--- config.mk ---
export PLATFORM = ihp-sg13g2
export DESIGN_NAME = cache_port_arbiter
export DESIGN_NICKNAME = d
export VERILOG_FILES = /design/src/rtl/cache_port_arbiter.sv
export SDC_FILE = /design/constraint.sdc
export NUM_CORES = 1
export LEC_CHECK = 0
export BUFFER_PORTS_ARGS = -buffer_cell sg13g2_buf_2
export CORE_MARGIN = 24
export CORE_UTILIZATION = 29
export DETAILED_ROUTE_END_ITERATION = 8
export GPL_ROUTABILITY_DRIVEN = 0
export GPL_TIMING_DRIVEN = 0
export PLACE_DENSITY = 0.51
export SYNTH_ARGS = -nofsm -noshare
export SYNTH_HDL_FRONTEND = slang
export SYNTH_SLANG_ARGS = --single-unit
--- constraint.sdc ---
create_clock -name clk -period 1.35 [get_ports clk]
set_input_delay 0.0675 -clock clk [delete_from_list [all_inputs] [get_ports clk]]
set_output_delay 0.0675 -clock clk [all_outputs]
set_load 0.01 [all_outputs]
--- src/rtl/cache_port_arbiter.sv ---
`default_nettype none
// ============================================================================
// Module   : cache_port_arbiter
// Purpose  : Shares the single AXI4-Lite style request port of the cache
//            between instruction fetch (requester 0) and load/store
//            (requester 1). One transaction is in flight at a time, and every
//            output comes straight from a register.
// Revision : 1.0  initial release
// ============================================================================
module cache_port_arbiter #(
    parameter int FIXED_PRIO = 0       // 0: round-robin on ties, 1: requester 0 wins ties
) (
    input  logic        clk,
    input  logic        rstn,

    // requester side
    input  logic [1:0]  rq_valid,
    output logic [1:0]  rq_ready,
    input  logic [1:0]  rq_we,
    input  logic [63:0] rq_addr,
    input  logic [63:0] rq_wdata,
    input  logic [7:0]  rq_wstrb,
    output logic [1:0]  rs_valid,
    input  logic [1:0]  rs_ready,
    output logic [31:0] rs_rdata,
    output logic        rs_err,

    // cache read channels
    output logic [31:0] c_araddr,
    output logic        c_arvalid,
    input  logic        c_arready,
    input  logic [31:0] c_rdata,
    input  logic [1:0]  c_rresp,
    input  logic        c_rvalid,
    output logic        c_rready,

    // cache write channels
    output logic [31:0] c_awaddr,
    output logic        c_awvalid,
    input  logic        c_awready,
    output logic [31:0] c_wdata,
    output logic [3:0]  c_wstrb,
    output logic        c_wvalid,
    input  logic        c_wready,
    input  logic [1:0]  c_bresp,
    input  logic        c_bvalid,
    output logic        c_bready,

    // status
    output logic        grant,
    output logic        busy
);

    typedef enum logic [2:0] {
        ST_IDLE  = 3'd0,
        ST_RADDR = 3'd1,
        ST_RDATA = 3'd2,
        ST_WADDR = 3'd3,
        ST_WRESP = 3'd4,
        ST_RESP  = 3'd5
    } state_t;

    state_t r_state;

    // Winner of the current arbitration and the fields it presents
    logic        w_pick;
    logic        w_we;
    logic [31:0] w_addr;
    logic [31:0] w_wdata;
    logic [3:0]  w_wstrb;

    // Write-side completion as seen at this edge: a channel is finished if
    // it already dropped its valid or it is handshaking right now
    logic        w_aw_done;
    logic        w_w_done;

    // Only the error bit (MSB) of the cache responses is meaningful here
    logic        w_unused_resp_lsb;

    assign w_unused_resp_lsb = c_rresp[0] ^ c_bresp[0];

    // Arbitration: a lone requester wins; on a tie either alternate with the
    // last winner or always favour instruction fetch
    always_comb begin
        w_pick = 1'b0;
        if (rq_valid == 2'b10) begin
            w_pick = 1'b1;
        end else if (rq_valid == 2'b11) begin
            w_pick = (FIXED_PRIO != 0) ? 1'b0 : ~grant;
        end
    end

    // Select the winning requester's request fields
    always_comb begin
        w_we    = w_pick ? rq_we[1]          : rq_we[0];
        w_addr  = w_pick ? rq_addr[63:32]    : rq_addr[31:0];
        w_wdata = w_pick ? rq_wdata[63:32]   : rq_wdata[31:0];
        w_wstrb = w_pick ? rq_wstrb[7:4]     : rq_wstrb[3:0];
    end

    assign w_aw_done = ~c_awvalid | c_awready;
    assign w_w_done  = ~c_wvalid  | c_wready;

    // Transaction sequencer; every port output is a register of this block
    always_ff @(posedge clk or negedge rstn) begin
        if (!rstn) begin
            r_state   <= ST_IDLE;
            rq_ready  <= 2'b00;
            rs_valid  <= 2'b00;
            rs_rdata  <= 32'd0;
            rs_err    <= 1'b0;
            c_araddr  <= 32'd0;
            c_arvalid <= 1'b0;
            c_rready  <= 1'b0;
            c_awaddr  <= 32'd0;
            c_awvalid <= 1'b0;
            c_wdata   <= 32'd0;
            c_wstrb   <= 4'd0;
            c_wvalid  <= 1'b0;
            c_bready  <= 1'b0;
            grant     <= 1'b1;       // requester 0 wins the first tie
            busy      <= 1'b0;
        end else begin
            // the accept strobe is a single-cycle pulse
            rq_ready <= 2'b00;

            case (r_state)
                ST_IDLE: begin
                    if (|rq_valid) begin
                        grant    <= w_pick;
                        rq_ready <= w_pick ? 2'b10 : 2'b01;
                        busy     <= 1'b1;
                        if (w_we) begin
                            c_awaddr  <= w_addr;
                            c_wdata   <= w_wdata;
                            c_wstrb   <= w_wstrb;
                            c_awvalid <= 1'b1;
                            c_wvalid  <= 1'b1;
                            r_state   <= ST_WADDR;
                        end else begin
                            c_araddr  <= w_addr;
                            c_arvalid <= 1'b1;
                            r_state   <= ST_RADDR;
                        end
                    end
                end

                ST_RADDR: begin
                    // the cache only pulses arready, so arvalid is held
                    // for as long as it takes
                    if (c_arready) begin
                        c_arvalid <= 1'b0;
                        c_rready  <= 1'b1;
                        r_state   <= ST_RDATA;
                    end
                end

                ST_RDATA: begin
                    if (c_rvalid) begin
                        c_rready <= 1'b0;
                        rs_rdata <= c_rdata;
                        rs_err   <= c_rresp[1];
                        rs_valid <= grant ? 2'b10 : 2'b01;
                        r_state  <= ST_RESP;
                    end
                end

                ST_WADDR: begin
                    // address and data channels complete independently,
                    // possibly on the same edge
                    if (c_awready) begin
                        c_awvalid <= 1'b0;
                    end
                    if (c_wready) begin
                        c_wvalid <= 1'b0;
                    end
                    if (w_aw_done && w_w_done) begin
                        c_bready <= 1'b1;
                        r_state  <= ST_WRESP;
                    end
                end

                ST_WRESP: begin
                    if (c_bvalid) begin
                        c_bready <= 1'b0;
                        rs_rdata <= 32'd0;
                        rs_err   <= c_bresp[1];
                        rs_valid <= grant ? 2'b10 : 2'b01;
                        r_state  <= ST_RESP;
                    end
                end

                ST_RESP: begin
                    // response fields stay frozen until the owner takes them
                    if (rs_ready[grant]) begin
                        rs_valid <= 2'b00;
                        busy     <= 1'b0;
                        r_state  <= ST_IDLE;
                    end
                end

                default: begin
                    r_state <= ST_IDLE;
                    busy    <= 1'b0;
                end
            endcase
        end
    end

`ifndef SYNTHESIS
    // Read and write requests never overlap on the cache port
    a_no_ar_aw: assert property (@(posedge clk) disable iff (!rstn)
        !(c_arvalid && c_awvalid));

    // Read data and write response are never accepted together
    a_no_r_b: assert property (@(posedge clk) disable iff (!rstn)
        !(c_rready && c_bready));

    // A response is only ever routed to one requester
    a_rs_onehot: assert property (@(posedge clk) disable iff (!rstn)
        rs_valid != 2'b11);
`endif

endmodule
`default_nettype wire

== After elaboration in Yosys (flattened, before gate mapping) ==
Cells that the tools add are included.

* Output and inout bits: 144
* Register bits after elaboration: 147
* Input bits: 185
* Logic and storage cells: 112

* $lt $le $gt $ge: 1
* Equal/unequal tests: 17
* Bitwise logic cells: 7
* Mux-type cells: 49
* Reduce and logical (&&, ||, !) cells: 22

{| class="wikitable"
|+ Operators by type and width
! cell !! number
|-
| $mux W32 || 4
|-
| $pmux W32 S2 || 1
|-
| $mux W1 || 20
|-
| $ne A2 B2 Y1 const B || 10
|-
| $mux W3 || 6
|-
| $pmux W3 S6 || 1
|-
| $reduce_and A3 Y1 || 6
|-
| $mux W2 || 8
|-
| $reduce_and A4 Y1 || 4
|-
| $pmux W1 S2 || 6
|-
| $reduce_bool A2 Y1 || 5
|-
| $eq A3 B2 Y1 const B || 2
|-
| $eq A3 B3 Y1 const B || 2
|-
| $pmux W2 S3 || 1
|-
| $reduce_and A6 Y1 || 1
|-
| $not A1 Y1 || 5
|-
| $eq A2 B2 Y1 const B || 2
|-
| $mux W4 || 1
|-
| $reduce_or A4 Y1 || 1
|-
| $eq A3 B1 Y1 const B || 1
|-
| $logic_not A3 Y1 || 1
|-
| $pmux W1 S3 || 1
|-
| $reduce_bool A3 Y1 || 1
|-
| $lt A1 B2 Y1 const B || 1
|-
| 4 further kinds || 5
|}

== Longest topological paths before layout ==
Gate-level depths: netlist of run 1.

* Depth after elaboration: 7
* Mapped depth: 9
* Depth with buffers taken out: 5

== Worst setup path after synthesis of run 1 ==
No wires, ideal clock.

* Kind: reg2reg
* From: register grant
* To: register c_awaddr[0]
* Path buffers: 4
* Period minus slack after synthesis: 1.161 ns
* Data required time: 1.232 ns
* Cell stages (with the launch flop): 9
* Arrival: 1.043 ns
* Setup slack: 0.189 ns
* Library setup time: 0.118 ns
* Path through: dfrbpq_1 o21ai_1 buf_2 mux2_2 nor2b_2 buf_8 buf_16 buf_16 mux2_1

* Cells in the longest elaborated chain, start to end: 5
* Elaborated cells between the ends (all ways): 6
* Those cells by class: 4 x mux; 1 x bitwise; 1 x reduce/logical

{| class="wikitable"
|+ Ends and longest elaborated chain
! item !! line !! RTL
|-
| from (decl) || 50 || <nowiki>output logic grant,</nowiki>
|-
| from (signal assigned) || 130 || <nowiki>grant <= w_pick;</nowiki>
|-
| $not A1 Y1 (*) || 89 || <nowiki>w_pick = (FIXED_PRIO != 0) ? 1'b0 : ~grant;</nowiki>
|-
| $mux W1 (*) || 88 || <nowiki>end else if (rq_valid == 2'b11) begin</nowiki>
|-
| $mux W1 (*) || 86 || <nowiki>if (rq_valid == 2'b10) begin</nowiki>
|-
| $mux W1 || 95 || <nowiki>w_we = w_pick ? rq_we[1] : rq_we[0];</nowiki>
|-
| $reduce_and A3 Y1 (no source line) || n/a ||
|-
| to (signal assigned) || 134 || <nowiki>c_awaddr <= w_addr;</nowiki>
|-
| to (decl) || 38 || <nowiki>output logic [31:0] c_awaddr,</nowiki>
|}

Every way passes the cells marked *; elsewhere a longest branch is shown, timed or not.
A chain may end at the register's enable or synchronous reset.

== Worst setup path after layout of run 1 ==
* From: register grant
* To: register c_wdata[19]

* Cells in the longest elaborated chain, start to end: 5
* Elaborated cells between the ends (all ways): 6
* Those cells by class: 4 x mux; 1 x bitwise; 1 x reduce/logical

{| class="wikitable"
|+ Ends and longest elaborated chain
! item !! line !! RTL
|-
| $not A1 Y1 (*) || 89 ||
|-
| $mux W1 (*) || 88 ||
|-
| $mux W1 (*) || 86 ||
|-
| $mux W1 || 95 ||
|-
| $reduce_and A3 Y1 (no source line) || n/a ||
|-
| to (signal assigned) || 135 || <nowiki>c_wdata <= w_wdata;</nowiki>
|-
| to (decl) || 41 || <nowiki>output logic [31:0] c_wdata,</nowiki>
|}

Marked as above.

==> impl_metrics.toml, run 1 <==
[floorplanning]
io_pins = 329
dieWidth_um = 254
core.rowCount = 53
n_tap_cell = 0
initial_utilization = 0.298
core_mm2 = 0.0412
fp.dieH_um = 254
dieArea_mm2 = 0.0643

[power_and_ir_drop]
power.leakage_uw = 1.52
fin_total_pwr_uw = 21400
p_per_area_mw_per_mm2 = 1060
ir_drop_uv = 8510

[synthesis]
synth_area_leader_cell = "dfrbpq_1"
yosys_warnings = 1
syn-cell-area_mm2 = 0.0123
synth.top_cells.by_area = "dfrbpq_1 59%, mux2_1 25%, nand2_1 4.1%"
synth.distinct_cells = 26
yosysTopAreaCellShare = 0.587
synth_comb_area_leader = "multiplexers"
synthMuxAreaShare = 0.256
synth_compound_area_frac = 0.0447
synth_seq_area_share = 0.587
synth_seq_cells = 147
synth_cells = 521
synth_flop_cell = "dfrbpq_1"
synth-simple-area-share = 0.0605
syn-num-nets = 706
yosys.area_share.xor_xnor = 0.00118
syn_area_per_cell_um2 = 23.5

[run_status]
violations = "max-fanout violations"
outcome = "complete, but fails checks"

[hold_path]
holdCritPathClass = "primary input to register"
hold_path.startpoint = "rq_addr[14]"

[routing]
first_pass_iters = 4
wl_um = 38300
wl_metal2_um = 21100
via_per_inst = 5.35
drtIter0Drc = 281
avgRoutedWirePerCell_um = 33.9
drc = 0
num_vias = 6044
wl_metal3_um = 16500
wl_metal4_um = 679
antenna_left = 0

[run]
drv_cap = 0

[clock_network]
cts_buffers = 49
clockRootBuffer = "buf_8"
cts_buffer_depth = 3
cts.reportedPaths.clkPinSlew_ns = 0.03
h-tree-depth = 5
cts_tree = "built"
cts_sinks = 147
clk_latency_ns = 0.37

[grt]
grt_max_degree = 17
grt_antenna_before_repair = 0
overflow = 0
grt_pass1_wl_um = 54100
grtUsageTotal = 0.0765
grt_pass1_vias = 6622

[layout]
nets = 1304
fin_util = 0.493
diodes = 0
drive_gt1_frac = 0.392
area_delta_synth_final_pct = 65.3
layout_commonest_cell = "buf_2"
final_cell_mix = "342 x buf_2, 172 x mux2_1, 149 x dlygate4sd3_1"

[worst_setup_path]
cp_max_fo = 8
r2r_start = "grant"
r2r_slack_ns = 0.02
crit_type = "register to register"
startpoint = "grant"
reg2reg_depth = 10
required_ns = 1.60
worst_setup_path_end_kind = "register"
start_kind = "register"
setup.worst_path.end = "c_wdata[19]"
arrival_ns = 1.58
reg2reg_to = "c_wdata[19]"

[sta]
setup_viol = 0
finClkSkew_ns = 0.00468
hold_ws_ns = 0.0204
drv_fanout = 1
relSlewSlack = 0.901
period_needed_ns = 1.33
final.period_utilization = 0.987
worst_slack_ns = 0.0180
finalHoldViolations = 0
fmax_mhz = 751
rsz0062_at_grt = "yes"
slew_violations = 0
tightest_slew_ns = 0.248

[placement]
dp_slack_ns = -0.731
hpwl_um = 29200
port_buffers = 326
==> critical path: stages (launching register included) <==
cell and delay (ns):
dfrbpq_2 0.18, o21ai_1 0.09, buf_4 0.13, mux2_2 0.19, nor2b_2 0.09, buf_8 0.09
buf_16 0.08, buf_16 0.08, buf_16 0.08, buf_16 0.08, mux2_1 0.13
==> cells by family after synthesis <==
group | after synthesis
compound gates | 59
xor+xnor | 1
buf+inv | 47
flops | 147
mux | 173
simple gates | 94
==> power by group <==
part	internal, uW	total, uW	switching [uW]
logic	3850	6770	2920
registers	8840	9500	653
clock network	3540	5140	1600
==> state kept, by name, summed over array words and instances, names as in the netlist, 2 cells and up <==
name and cells:
c_wstrb 4, rs_valid 2, c_awaddr 32, c_araddr 32, rs_rdata 32, rq_ready 2
r_state 3, c_wdata 32
==> Yosys cell counts (5+ instances only) <==
master	count
a21oi_1	7
a22oi_1	5
buf_1	12
nand2_1	69
buf_8	9
nand2b_1	6
nor2_1	6
inv_1	11
o21ai_1	46
buf_2	9
dfrbpq_1	147
mux2_1	172
==> what timing repair did <==
action                                  CTS  global route
setup buffers                            10             8
hold buffers                            142             7
endpoints found under the setup margin  132           118
hold endpoints to repair                105             5
gates resized for setup                  52            35
gates cloned                              0             0
pin swaps                                 3             4
==> cell type report <==
type                    count  area, um2
clock inverters            13       70.8
multi-input cells         327       4460
fillers                  2230      20900
plain buffers              34        572
inverters                  11       59.9
repair buffers            549       6410
flip-flops and latches    147       7210
clock buffers              49       1500
==> how the worst min path moves through the flow <==
stage / to / slack (ns) / depth (start not counted)
final: c_awaddr[14] / 0.02 / 3
after global routing: c_awaddr[31] / 0.0005 / 3
after CTS: c_awaddr[16] / 0.001 / 3
after detailed placement: c_awvalid / 0.21 / 2
after global placement: c_wvalid / 0.21 / 2
after floorplan: c_awvalid / 0.14 / 1
==> per-layer routing <==
metal | vias up | global-route usage | part of all wire
Metal1 | 3152 | - | -
Metal2 | 2812 | 0.193 | 0.55
Metal3 | 80 | 0.120 | 0.43
Metal4 | 0 | 0 | 0.018
Metal5 | - | 0 | 0
==> per-stage QoR <==
step	cells	TNS, ns	area, um2
final	1130	0	20300
after global routing	1130	-1.21	20300
after CTS	1116	-0.0179	19900
after detailed placement	903	-41.74	15600
after global placement	847	-127.56	15200
after floorplan	521	0	12300
Power figures use the tool's default switching activity.
==> run 2, diff against run 1 <==
- PLACE_DENSITY: 0.51 -> unset
==> run 2 against run 1 <==
  * Sequential cell count stayed put
  * Clock power is essentially flat
  * Utilization up 0.88 points
  * Sequential power increased by 0.4%
  * Cell count is 2.8% higher
  * The run still ends with max-fanout violations unresolved
  * Critical path depth down 1
  * Die area did not move
==> impl_metrics.toml, run 2 (same netlist as run 1, synthesis figures left out) <==
[run_status]
outcome = "complete, but fails checks"
violations = "max-fanout violations"

[floorplanning]
dieArea_mm2 = 0.0643
n_tap_cell = 0
core.rowCount = 53
dieWidth_um = 254
fp.dieH_um = 254
initial_utilization = 0.298
io_pins = 329
core_mm2 = 0.0412

[layout]
area_delta_synth_final_pct = 68.3
fillCellCount = 2164
stdcell_count = 1162
seqCellArea_mm2 = 0.00721
layout_commonest_cell = "buf_2"
drive_gt1_frac = 0.387
nets = 1336
diodes = 0
multi_input_area_mm2 = 0.00447
final_cell_mix = "350 x buf_2, 172 x mux2_1, 171 x dlygate4sd3_1"

[power_and_ir_drop]
p_clk_frac = 0.237
swShare = 0.248
power.leakage_uw = 1.52
seq_power_share = 0.441
p_per_area_mw_per_mm2 = 1050
p_sw_uw = 5380
p_comb_frac = 0.322
ir_drop_uv = 13500
p_int_uw = 16300

[sta]
setup_viol = 0
tns_ns = 0
finClkSkew_ns = 0.0301
period_needed_ns = 1.34
tightest_slew_ns = 0.244
slew_violations = 0
relSlewSlack = 0.903
finalHoldViolations = 0
fmax_mhz = 746
rsz0062_at_grt = "yes"
drv_fanout = 1
final.period_utilization = 0.993

[worst_setup_path]
worst_setup_path_end_kind = "register"
crit_type = "register to register"
slowest_stage = "mux2_1"
start_kind = "register"
cp_top_family = "buffers and inverters"
path_cells = "o21ai_1, buf_8, mux2_2, nor2b_2, buf_8, buf_1, buf_8, buf_2, mux2_1"
required_ns = 1.61
arrival_ns = 1.60
cpMostUsedCell = "buf_8"
cp_max_fo = 8
cp_num_buf_inv = 5
slowest_delay_ns = 0.19

[grt]
grt_max_degree = 17
grt_pass1_vias = 6796
grt_antenna_before_repair = 0
grtUsageTotal = 0.0831
overflow = 0
grt_pass1_wl_um = 58200

[routing]
via_per_inst = 5.71
drtIter0Drc = 385
first_pass_iters = 4
avgRoutedWirePerCell_um = 37.0
wl_um = 43000
drc = 0
num_vias = 6635
antenna_left = 0

[clock_network]
clk_latency_ns = 0.38
h-tree-depth = 5
cts_sinks = 147
cts_tree = "built"
cts_buffers = 49
clockRootBuffer = "buf_8"
cts.reportedPaths.clkPinSlew_ns = 0.02
cts_buffer_depth = 3

[placement]
dp_cells = 902
port_buffers = 326
hpwl_um = 29600

[run]
drv_cap = 0

[hold_path]
holdCritPathClass = "primary input to register"
[run 2: final cells by class]
| cell class | instances | share of cell area |
|---|---|---|
| Timing Repair Buffer | 581 | 0.325 |
| Sequential cell | 147 | 0.349 |
| Clock buffer | 49 | 0.0729 |
| Buffer | 34 | 0.0297 |
| Multi-Input combinational cell | 327 | 0.217 |
| Inverter | 11 | 0.00290 |
| Clock inverter | 13 | 0.00343 |
[run 2: routing by layer]
| layer | wire, um | up-vias | track usage |
|---|---|---|---|
| Metal5 | 62 | - | 0 |
| Metal4 | 1750 | 6 | 0.00395 |
| Metal3 | 18400 | 195 | 0.132 |
| Metal2 | 22800 | 3224 | 0.205 |
| Metal1 | - | 3210 | - |
[run 2: metrics by stage]
| stage | hold slack (ns) | setup slack (ns) | power [uW] | area, um2 | utilization |
|---|---|---|---|---|---|
| floorplan | 0.136 | 0.189 | 12600 | 12300 | - |
| global placement | 0.207 | -0.865 | 15300 | 15200 | 0.370 |
| detailed placement | 0.214 | -0.787 | 15600 | 15600 | 0.380 |
| CTS | 0.000167 | -0.00189 | 21400 | 20000 | 0.487 |
| global route | -0.00340 | -0.0487 | 22600 | 20600 | 0.502 |
| finish | 0.0370 | 0.00896 | 21600 | 20600 | 0.502 |
[run 2: worst reg2reg max path, stage by stage, from the launching register on]
cell and delay (ns):
dfrbpq_2 0.18, o21ai_1 0.13, buf_8 0.11, mux2_2 0.12, nor2b_2 0.12, buf_8 0.09
buf_1 0.08, buf_8 0.08, buf_2 0.15, mux2_1 0.19
[run 2: power by group through the flow]
| stage | sequential (uW) | clock (uW) | combinational, uW |
|---|---|---|---|
| final | 9540 | 5130 | 6980 |
| after global routing | 9710 | 5420 | 7480 |
| after CTS | 9540 | 5170 | 6710 |
| after detailed placement | 9550 | 0 | 6010 |
| after global placement | 9540 | 0 | 5790 |
| after floorplan | 9860 | 0 | 2740 |
[run 2: final timing paths]
kind | slack [ns] | start | cells past startpoint | to
max | 0.009 | grant | 9 | c_wdata[13]
min | 0.04 | rq_addr[20] | 3 | c_araddr[20]
max reg2reg | 0.009 | grant | 9 | c_wdata[13]
min reg2reg | 0.28 | rs_rdata[2] | 2 | rs_rdata[2]
max in group asynchronous | 0.68 | rstn | 4 | c_awaddr[17]
min in group asynchronous | 0.27 | rstn | 3 | c_wstrb[1]
[run 2: what timing repair did]
| item | CTS | global route |
|---|---|---|
| pin swaps | 5 | 9 |
| hold endpoints to repair | 106 | 25 |
| gates resized for setup | 68 | 15 |
| setup buffers | 25 | 9 |
| cloned | 0 | 0 |
| endpoints found under the setup margin | 131 | 39 |
| hold buffers | 143 | 28 |
==> run 3, diff against run 2 <==
- CORE_ASPECT_RATIO: unset -> 0.6
- CORE_MARGIN: 24 -> 22
==> run 3 against run 2 <==
  * The run still ends with max-fanout violations unresolved
  * Via count fell by 6.5%
  * Count of clock-buffer cells in the layout did not move
  * Cell count is 2.0% lower
  * Critical path type unchanged
  * Critical endpoint is now rs_rdata[29]
  * Largest power group unchanged
==> impl_metrics.toml, run 3 (same netlist as run 1, synthesis figures left out) <==
[grt]
grt_max_degree = 17
gr-usage-metal4 = 0.00250
grtUsageTotal = 0.0837
grt_pass1_vias = 6818
metal3_usage = 0.141
grt_antenna_before_repair = 0
grt_busiest_layer = "Metal2"
use_metal2 = 0.196
overflow = 0
grt_pass1_wl_um = 57500

[sta]
slew_violations = 0
tightest_slew_ns = 0.288
setup_viol = 0
finClkSkew_ns = 0.00796
period_needed_ns = 1.33
drv_fanout = 1
final.period_utilization = 0.987
tns_ns = 0
hold_ws_ns = 0.00683
finalHoldViolations = 0
rsz0062_at_grt = "yes"
worst_slack_ns = 0.0176
fmax_mhz = 751
relSlewSlack = 0.885

[layout]
area_delta_synth_final_pct = 66.9
final_cell_mix = "344 x buf_2, 170 x mux2_1, 156 x dlygate4sd3_1"
stdcell_count = 1139
nets = 1313
stdcell_area_mm2 = 0.0205
layout_commonest_cell = "buf_2"
drive_gt1_frac = 0.399
diodes = 0

[power_and_ir_drop]
p_sw_uw = 5340
p_comb_frac = 0.320
power.leakage_uw = 1.52
p_int_uw = 16300
p_per_area_mw_per_mm2 = 1060
swShare = 0.247
ir_drop_uv = 21400
seq_power_share = 0.442
p_clk_frac = 0.238

[floorplanning]
fp.dieH_um = 203
io_pins = 329
initial_utilization = 0.298
core_mm2 = 0.0411
core.rowCount = 41
dieArea_mm2 = 0.0629
dieWidth_um = 310
n_tap_cell = 0

[clock_network]
cts_tree = "built"
cts_buffers = 49
clk_latency_ns = 0.37
h-tree-depth = 5
cts_sinks = 147
cts.reportedPaths.clkPinSlew_ns = 0.03
clockRootBuffer = "buf_8"
cts_buffer_depth = 3

[hold_path]
min_to = "c_araddr[5]"
hold_path.startpoint = "rq_addr[5]"
holdCritPathClass = "primary input to register"
hold_path_depth = 3

[run]
drv_cap = 0

[worst_setup_path]
crit_type = "register to register"
r2r_slack_ns = 0.02
worst_setup_path_end_kind = "register"
start_kind = "register"
reg2reg_to = "rs_rdata[29]"
required_ns = 1.58
r2r_start = "r_state[2]"
cp_max_fo = 8
arrival_ns = 1.56
reg2reg_depth = 11

[run_status]
outcome = "complete, but fails checks"
violations = "max-fanout violations"

[routing]
num_vias = 6206
antenna_left = 0
wl_um = 40700
avgRoutedWirePerCell_um = 35.8
drc = 0
first_pass_iters = 4
via_per_inst = 5.45
drtIter0Drc = 209

[placement]
hpwl_um = 29700
dp_slack_ns = -0.893
port_buffers = 326
dp_cells = 903
dpl_cell_area_mm2 = 0.0156
[run 3: critical path, stage by stage (launching register included)]
cell      delay, ns
dfrbpq_2       0.20
buf_4          0.10
buf_8          0.08
nor2b_1        0.03
a22oi_1        0.14
o21ai_1        0.10
buf_2          0.11
buf_8          0.08
buf_8          0.09
buf_8          0.08
buf_8          0.08
o21ai_1        0.10
[run 3: area by class of cell]
type                            instances  area, um2
Buffer                                 34        626
Clock buffer                           49       1500
Clock inverter                         13       70.8
Fill cell                            2185      20700
Inverter                               11       59.9
Multi-Input combinational cell        327       4470
Sequential cell                       147       7210
Timing Repair Buffer                  558       6530
[run 3: timing repair]
item                                   CTS  global route
endpoints found under the hold margin  117             2
setup endpoints to repair              132           118
resized for setup                       71            35
pin swaps                                4            10
setup buffers                           20             2
hold buffers                           155             1
[run 3: layer usage]
layer | part of all wire | wire (um)
Metal2 | 0.52 | 21000
Metal4 | 0.021 | 870
Metal3 | 0.46 | 18900
Metal5 | 0 | 0
[run 3: how the worst max path moves through the flow]
stage          startpoint      endpoint  slack [ns]  cells after the start
2_1_floorplan       grant   c_awaddr[0]        0.19                      8
3_3_place_gp         rstn   c_wdata[28]       -0.91                      1
3_5_place_dp        grant   c_awaddr[5]       -0.89                     10
4_1_cts             grant   c_awaddr[5]       -0.04                     10
5_1_grt             grant   c_awaddr[5]       -0.03                      9
6_report       r_state[2]  rs_rdata[29]        0.02                     11
[run 3: power groups by stage]
| stage | combinational (uW) | clock [uW] | sequential, uW |
|---|---|---|---|
| 6_report | 6920 | 5140 | 9550 |
| 5_1_grt | 7480 | 5420 | 9710 |
| 4_1_cts | 6730 | 5180 | 9550 |
| 3_5_place_dp | 6050 | 0 | 9550 |
| 3_3_place_gp | 5810 | 0 | 9540 |
| 2_1_floorplan | 2740 | 0 | 9860 |
[run 3: per-stage QoR]
stage | power [uW] | utilization
2_1_floorplan | 12600 | -
4_1_cts | 21500 | 0.493
3_3_place_gp | 15400 | 0.370
3_5_place_dp | 15600 | 0.380
6_report | 21600 | 0.498
5_1_grt | 22600 | 0.498
